**src/rtl/bingo_pick_commit.sv**
```systemverilog
// Validates a two-digit BCD entry as a Bingo call, offers good calls over valid/ready
// and records committed calls in a bitmap; bad entries produce a coded reject pulse.
//
// state   | meaning
// IDLE    | waiting for enter_pulse; entry register loads on it
// CHECK   | one cycle: range, BCD and duplicate check of the latched entry
// OFFER   | pick_valid held until pick_ready; further entries get a busy reject
module bingo_pick_commit #(
  parameter int MAX_NUM = 25
) (
  input  logic               clk,
  input  logic               rst_n,
  input  logic [7:0]         display_num,
  input  logic               enter_pulse,
  input  logic               clear_called,
  input  logic               pick_ready,
  output logic               pick_valid,
  output logic [6:0]         pick_num,
  output logic               reject_pulse,
  output logic [1:0]         reject_code,
  output logic [MAX_NUM-1:0] called_map,
  output logic [6:0]         called_count,
  output logic               all_called
);

  localparam logic [1:0] S_IDLE  = 2'd0;
  localparam logic [1:0] S_CHECK = 2'd1;
  localparam logic [1:0] S_OFFER = 2'd2;

  localparam logic [1:0] CODE_RANGE = 2'b01;
  localparam logic [1:0] CODE_DUP   = 2'b10;
  localparam logic [1:0] CODE_BUSY  = 2'b11;

  localparam logic [6:0]         MAX7    = 7'(MAX_NUM);
  localparam logic [MAX_NUM-1:0] MAP_ONE = {{(MAX_NUM-1){1'b0}}, 1'b1};

  logic [1:0]         state;
  logic [7:0]         entry;
  logic [3:0]         tens;
  logic [3:0]         ones;
  logic [6:0]         value;
  logic               bad_entry;
  logic               is_dup;
  logic [MAX_NUM-1:0] check_bit;
  logic [MAX_NUM-1:0] commit_bit;

  assign tens  = entry[7:4];
  assign ones  = entry[3:0];
  // tens*10 as tens*8 + tens*2, kept 7 bits wide
  assign value = {tens, 3'b000} + {2'b00, tens, 1'b0} + {3'b000, ones};

  assign bad_entry  = (tens > 4'd9) || (ones > 4'd9) || (value == 7'd0) || (value > MAX7);
  assign check_bit  = MAP_ONE << (value - 7'd1);
  assign is_dup     = |(called_map & check_bit);
  assign commit_bit = MAP_ONE << (pick_num - 7'd1);

  always_ff @(posedge clk or negedge rst_n) begin
    if (!rst_n) begin
      state        <= S_IDLE;
      entry        <= '0;
      pick_valid   <= 1'b0;
      pick_num     <= '0;
      reject_pulse <= 1'b0;
      reject_code  <= '0;
      called_map   <= '0;
      called_count <= '0;
      all_called   <= 1'b0;
    end else begin
      reject_pulse <= 1'b0;
      if (clear_called) begin
        state        <= S_IDLE;
        pick_valid   <= 1'b0;
        called_map   <= '0;
        called_count <= '0;
        all_called   <= 1'b0;
      end else begin
        case (state)
          S_IDLE: begin
            if (enter_pulse) begin
              entry <= display_num;
              state <= S_CHECK;
            end
          end
          S_CHECK: begin
            if (bad_entry) begin
              reject_pulse <= 1'b1;
              reject_code  <= CODE_RANGE;
              state        <= S_IDLE;
            end else if (is_dup) begin
              reject_pulse <= 1'b1;
              reject_code  <= CODE_DUP;
              state        <= S_IDLE;
            end else begin
              pick_valid <= 1'b1;
              pick_num   <= value;
              state      <= S_OFFER;
            end
          end
          S_OFFER: begin
            if (enter_pulse) begin
              reject_pulse <= 1'b1;
              reject_code  <= CODE_BUSY;
            end
            if (pick_ready) begin
              called_map   <= called_map | commit_bit;
              called_count <= called_count + 7'd1;
              all_called   <= (called_count == MAX7 - 7'd1);
              pick_valid   <= 1'b0;
              state        <= S_IDLE;
            end
          end
          default: state <= S_IDLE;
        endcase
      end
    end
  end

endmodule

```
**config.mk**
```make
export PLATFORM = ihp-sg13g2
export DESIGN_NAME = bingo_pick_commit
export DESIGN_NICKNAME = d
export VERILOG_FILES = /design/src/rtl/bingo_pick_commit.sv
export SDC_FILE = /design/constraint.sdc
export NUM_CORES = 1
export LEC_CHECK = 0
export CORE_MARGIN = 22
export CORE_UTILIZATION = 60
export CTS_CLUSTER_DIAMETER = 80
export DETAILED_ROUTE_END_ITERATION = 8
export DONT_BUFFER_PORTS = 1
export PLACE_DENSITY = 0.78
export SLEW_MARGIN = 20
export SYNTH_ARGS = -nofsm -noshare
export SYNTH_HDL_FRONTEND = slang
export SYNTH_SLANG_ARGS = --single-unit
```
**constraint.sdc**
```tcl
create_clock -name clk -period 3.7 [get_ports clk]
set_input_delay 0 -clock clk [delete_from_list [all_inputs] [get_ports clk]]
set_output_delay 0 -clock clk [all_outputs]
set_load 0.1 [all_outputs]
```
* Yosys cells after proc, flatten, opt, wreduce, memory -nomap -nowiden *
Index checks and enable logic that the tools add are counted.

storage, ports and cells
  input bits = 13
  logic and storage cells = 78
  output and inout bits = 44
  register bits = 54

cells by class
  shift operators = 2
  $add $sub $neg = 5
  mux-type cells = 29
  reduce and logical (&&, ||, !) cells = 16
  equality and inequality tests = 9
  $lt $le $gt $ge = 3
  bitwise gates (word level) = 5

operators with widths
  operator              number
  $mux 25               3
  $shl 1x7->25 const A  2
  $and 25x25->25        1
  $or 25x25->25         1
  $reduce_or 25->1      1
  $mux 7                3
  $mux 2                8
  $ne 3x3->1 const B    5
  $sub 7x1->7 const B   2
  $reduce_and 4->1      3
  $mux 1                11
  $gt 4x4->1 const B    2
  $add 7x1->7 const B   1
  $add 7x4->7           1
  $add 7x5->7           1
  $eq 7x5->1 const B    1
  $gt 7x5->1 const B    1
  $logic_not 7->1       1
  $pmux 2 s3            1
  $reduce_bool 2->1     3
  $pmux 1 s2            2
  $pmux 2 s2            1
  $reduce_and 2->1      2
  $logic_or 1x1->1      3
  7 further kinds       9

* Depth between registers and ports, before layout *
  depth after elaboration = 10
  gate-level depth with buffers = 13
  gate-level depth less buffers = 9

* Worst setup path after synthesis *
Ideal clock, no wire load.

  kind = register to register
  start point = register pick_num[2]
  end point = register called_map[13]
  stages on the path, launching flop included = 10
  period minus slack after synthesis = 1.800 ns
  path slack = 1.900 ns
  library setup time = 0.125 ns
  buffers on the path = 1
  data required time = 3.575 ns
  data arrival time = 1.676 ns
  cell sequence = dfrbpq_1 -> nor3_1 -> nor2b_1 -> xnor2_1 -> nor3_1 -> and2_1 -> buf_1 -> and2_1 -> a21oi_1 -> nor2_1

on the way
  cells in the longest elaborated chain, start to end = 6

ends and longest elaborated chain
  what                      line  source
  start: declaration        18    output logic [6:0] pick_num,
  start signal: assignment  95    pick_num <= value;
  $sub 7x1->7               55    assign commit_bit = MAP_ONE << (pick_num - 7'd1);
  $shl 1x7->25              55
  $or 25x25->25             105   called_map <= called_map | commit_bit;
  $mux 25                   104   if (pick_ready) begin
  $mux 25                   77    case (state)
  $mux 25                   70    if (clear_called) begin
  end signal: assignment    105
  end: declaration          21    output logic [MAX_NUM-1:0] called_map,

Every way passes these cells. The select of a mux whose other input is x is not followed.
A chain may end at the register's enable or synchronous reset.

* Worst setup path after layout *
  start point = register entry[5]
  end point = register pick_num[0]

on the way
  cells in the longest elaborated chain, start to end = 8
  elaborated cells between the ends (all ways) = 15
  those cells by class = add/sub (3); order compare (2); shift (1); bitwise (3); reduce/logical (6)

ends and longest elaborated chain
  what                          line  source
  start: declaration            38    logic [7:0] entry;
  start signal: assignment      80    entry <= display_num;
  $add 7x5->7                   50    assign value = {tens, 3'b000} + {2'b00, tens, 1'b0} + {3'b000, ones};
  $add 7x4->7                   50
  $sub 7x1->7                   53    assign check_bit = MAP_ONE << (value - 7'd1);
  $shl 1x7->25                  53
  $and 25x25->25                54    assign is_dup = |(called_map & check_bit);
  $reduce_or 25->1              54
  $not 1->1 (no line)           --
  $reduce_and 4->1 (no line) *  --

Mark *: on every way between the ends. The rest lies on a longest branch, timed or not.

==> impl_metrics.env <==
export IMPL_drtPass1Iterations=4
export IMPL_dp_hpwl_mm=9.300
export IMPL_setup_tns_ns=0
export IMPL_root_buffer="buf_4"
export IMPL_total_power_mw=1.906
export IMPL_synth_ff_latch_count=54
export IMPL_worst_pin_slew_ns=0.5949
export IMPL_layout_common_cells="dfrbpq_1, nor2_1, a21oi_1, buf_1, nand2_1"
export IMPL_layout_area_overhead_vs_synth_pct=4.150
export IMPL_critPathMaxStageDelay_ns=0.26
export IMPL_synth_main_ff_cell="dfrbpq_1"
export IMPL_antenna_found_initial=0
export IMPL_multi_input_area_mm2=0.003172
export IMPL_ys_warnings_count=1
export IMPL_max_cap_violations=0
export IMPL_cts_tree="done"
export IMPL_n_antenna_cell=0
export IMPL_worstReg2RegStart="entry[5]"
export IMPL_cp_arrival_ns=2.54
export IMPL_tap_cells=0
export IMPL_swShare_pct=36.55
export IMPL_row_count=26
export IMPL_io_pins=57
export IMPL_final_util_pct=65.11
export IMPL_clk_latency_ns=0.24
export IMPL_worst_setup_path_type="reg2reg"
export IMPL_ff2ff_path_depth=13
export IMPL_synthCells=409
export IMPL_yosys_top_cells_area="dfrbpq_1, a21oi_1, mux2_1, nor2_1, and2_1"
export IMPL_yosys_area_top_type="dfrbpq_1"
export IMPL_gp_congestion=0.5218
export IMPL_grt_overflow=0
export IMPL_skew_ns=0.006426
export IMPL_path_cells="buf_1 > buf_1 > xnor2_1 > buf_1 > xnor2_1 > mux2_1 > o21ai_1 > o21ai_1 > or2_1 > a21oi_1 > o21ai_1 > buf_1 > mux2_1"
export IMPL_synth_nets=422
export IMPL_seq_area_mm2=0.002645
export IMPL_layout_commonest_cell="dfrbpq_1"
export IMPL_drcViolationCount=0
export IMPL_fillers=495
export IMPL_required_ns=3.82
export IMPL_wl_per_cell_um=29.35
export IMPL_grt_pass1_wl_mm=19.58
export IMPL_grtUsageTotal_pct=8.043
export IMPL_htree_levels=3
export IMPL_clkTransAtPathRegs_ns=0.05
export IMPL_outcome="completed"
export IMPL_grt_pass1_vias=2886
export IMPL_worstSetupEndpoint="pick_num[0]"
export IMPL_core_area_mm2=0.01000
export IMPL_syn_area_mm2=0.006252
export IMPL_crit_top_cell="buf_1"
export IMPL_final_antenna_net_count=0
export IMPL_wl_mm=12.88
export IMPL_comb_power_share_pct=30.0
export IMPL_finalCriticalPeriod_ns=2.420
export IMPL_leakagePower_nw=250.3
export IMPL_cts_setup_buffers=0
export IMPL_clkPwrFrac_pct=11.4
export IMPL_slowest_stage="xnor2_1"
export IMPL_start_util_pct=62.52
export IMPL_relSlewSlack_pct=76.28
export IMPL_peakVddDrop_mv=1.841
export IMPL_timing_final_crit_share_pct=65.41
export IMPL_hold_viol_final=0
export IMPL_drv_slew=0
export IMPL_drive_gt1_share_pct=4.100
export IMPL_start_kind="flop"
export IMPL_max_clock_freq_mhz=413.2
export IMPL_synth_cell_types=31
export IMPL_internal_power_mw=1.209
export IMPL_numPortBuffers=0
export IMPL_critical_path_endpoint_type="flop"
export IMPL_startpoint="entry[5]"
export IMPL_route_metal3_wl_mm=5.482
export IMPL_fanout_violations=0
export IMPL_grt_max_degree=55
export IMPL_pwr_share_seq_pct=58.6
export IMPL_routedLengthmetal2_mm=6.830
export IMPL_switching_power_mw=0.6968
export IMPL_critPathMaxFanout=8
export IMPL_ys_seq_area_share_pct=42.31
export IMPL_power_density_mw_per_mm2=292.8
export IMPL_routed_via_count=3052
export IMPL_cts_buffers=9
export IMPL_die_h_um=146.1
export IMPL_clockBufferDepth=2
export IMPL_route_metal4_wl_um=570
export IMPL_crit_family="buffers and inverters"
export IMPL_fin_nets=452
export IMPL_dr_first_iter_drc_count=246
export IMPL_dpl_cell_area_mm2=0.006056
export IMPL_dieArea_mm2=0.02134
export IMPL_vias_per_cell=6.952
export IMPL_dieWidth_um=146.1
export IMPL_min_path_type="in2reg"
export IMPL_reg2reg_to="pick_num[0]"
export IMPL_rrSetupSlack_ns=1.28
export IMPL_finalSetupViolCount=0
export IMPL_synth_area_per_cell_um2=15.29
export IMPL_finalInstanceArea_mm2=0.006512
export IMPL_clock_sinks=54
export IMPL_fin_hold_ws_ns=0.006789
export IMPL_yosysTopAreaCellShare_pct=42.31
export IMPL_rsz0062_at_grt="no"
export IMPL_cp_buffers_inverters=4
export IMPL_cp_num_cells=13
-- repair_timing --
item                      CTS  global route
gates resized for setup     0             0
hold endpoints to repair  101             1
hold buffers               12             1
-- how the worst min path moves through the flow --
| stage | from | end | slack [ns] | depth (start not counted) |
|---|---|---|---|---|
| floorplan | rst_n | all_called | 0.1 | 0 |
| finish | clear_called | reject_code[1] | 0.007 | 3 |
| detailed placement | clear_called | called_count[1] | 0.08 | 1 |
| global route | clear_called | reject_code[1] | 0.002 | 3 |
| global placement | clear_called | all_called | 0.07 | 1 |
| CTS | clear_called | reject_code[1] | 0.00002 | 3 |
-- routing by layer --
layer   global-route usage (%)  part of all wire [%]  up-vias
Metal5                       0                     0        -
Metal3                   11.31                    43      121
Metal1                       -                     -     1503
Metal4                 0.08651                   4.4        0
Metal2                   22.12                    53     1428
-- kinds of logic (layout without fill, tap and decap cells) --
kind of cell	Yosys count	count (layout)	synth area share, %
multiplexers	23	23	6.675
flip-flops	54	54	42.31
buffers and inverters	45	75	6.965
XOR/XNOR	23	23	5.340
AO/OA/AOI/OAI	91	91	14.56
AND/OR/NAND/NOR	173	173	24.14
-- worst reg2reg max path, stage delays in order, from the launching register on --
cell,delay [ns]
dfrbpq_1,0.19
buf_1,0.16
buf_1,0.21
xnor2_1,0.18
buf_1,0.22
xnor2_1,0.26
mux2_1,0.17
o21ai_1,0.08
o21ai_1,0.10
or2_1,0.11
a21oi_1,0.07
o21ai_1,0.13
buf_1,0.22
mux2_1,0.21
-- power by group through the flow --
stage	Combinational [mW]	Clock (mW)	Sequential [mW]
final	0.572	0.217	1.12
after global routing	0.628	0.240	1.13
after detailed placement	0.539	0	1.13
after global placement	0.526	0	1.13
after floorplan	0.480	0	1.10
after CTS	0.561	0.221	1.12
-- layout make-up --
class | count | share of cell area (%)
multi-input combinational | 310 | 48.70
sequential | 54 | 40.62
timing repair buffer | 47 | 7.049
clock buffer | 9 | 2.006
inverter | 17 | 1.449
clock inverter | 2 | 0.1672
-- state kept, by name, summed over array words and instances (netlist names) --
| name | flops |
|---|---|
| pick_valid | 1 |
| all_called | 1 |
| reject_code | 2 |
| called_map | 25 |
| reject_pulse | 1 |
| called_count | 7 |
| entry | 8 |
| pick_num | 7 |
| state | 2 |
-- Yosys cell counts, types with 3 or more instances --
| cell | instances |
|---|---|
| a21o_1 | 7 |
| a21oi_1 | 49 |
| nor4_1 | 4 |
| buf_8 | 8 |
| nand2b_1 | 6 |
| mux2_1 | 23 |
| xor2_1 | 11 |
| nor2_1 | 51 |
| a221oi_1 | 8 |
| nand2_1 | 29 |
| buf_1 | 19 |
| nor2b_1 | 7 |
| nor4_2 | 3 |
| nor3_1 | 16 |
| xnor2_1 | 12 |
| dfrbpq_1 | 54 |
| o21ai_1 | 20 |
| inv_1 | 16 |
| nand3_1 | 13 |
| or2_1 | 4 |
| and2_1 | 26 |
| nand4_1 | 4 |
| a22oi_1 | 6 |
| and3_1 | 4 |
-- metrics by stage --
| stage | std cells | worst slack (ns) |
|---|---|---|
| floorplan | 409 | 1.900 |
| finish | 439 | 1.280 |
| global route | 439 | 1.081 |
| CTS | 424 | 1.296 |
| global placement | 401 | 1.363 |
| detailed placement | 401 | 1.329 |
No activity file was read; power rests on OpenSTA's default activity.
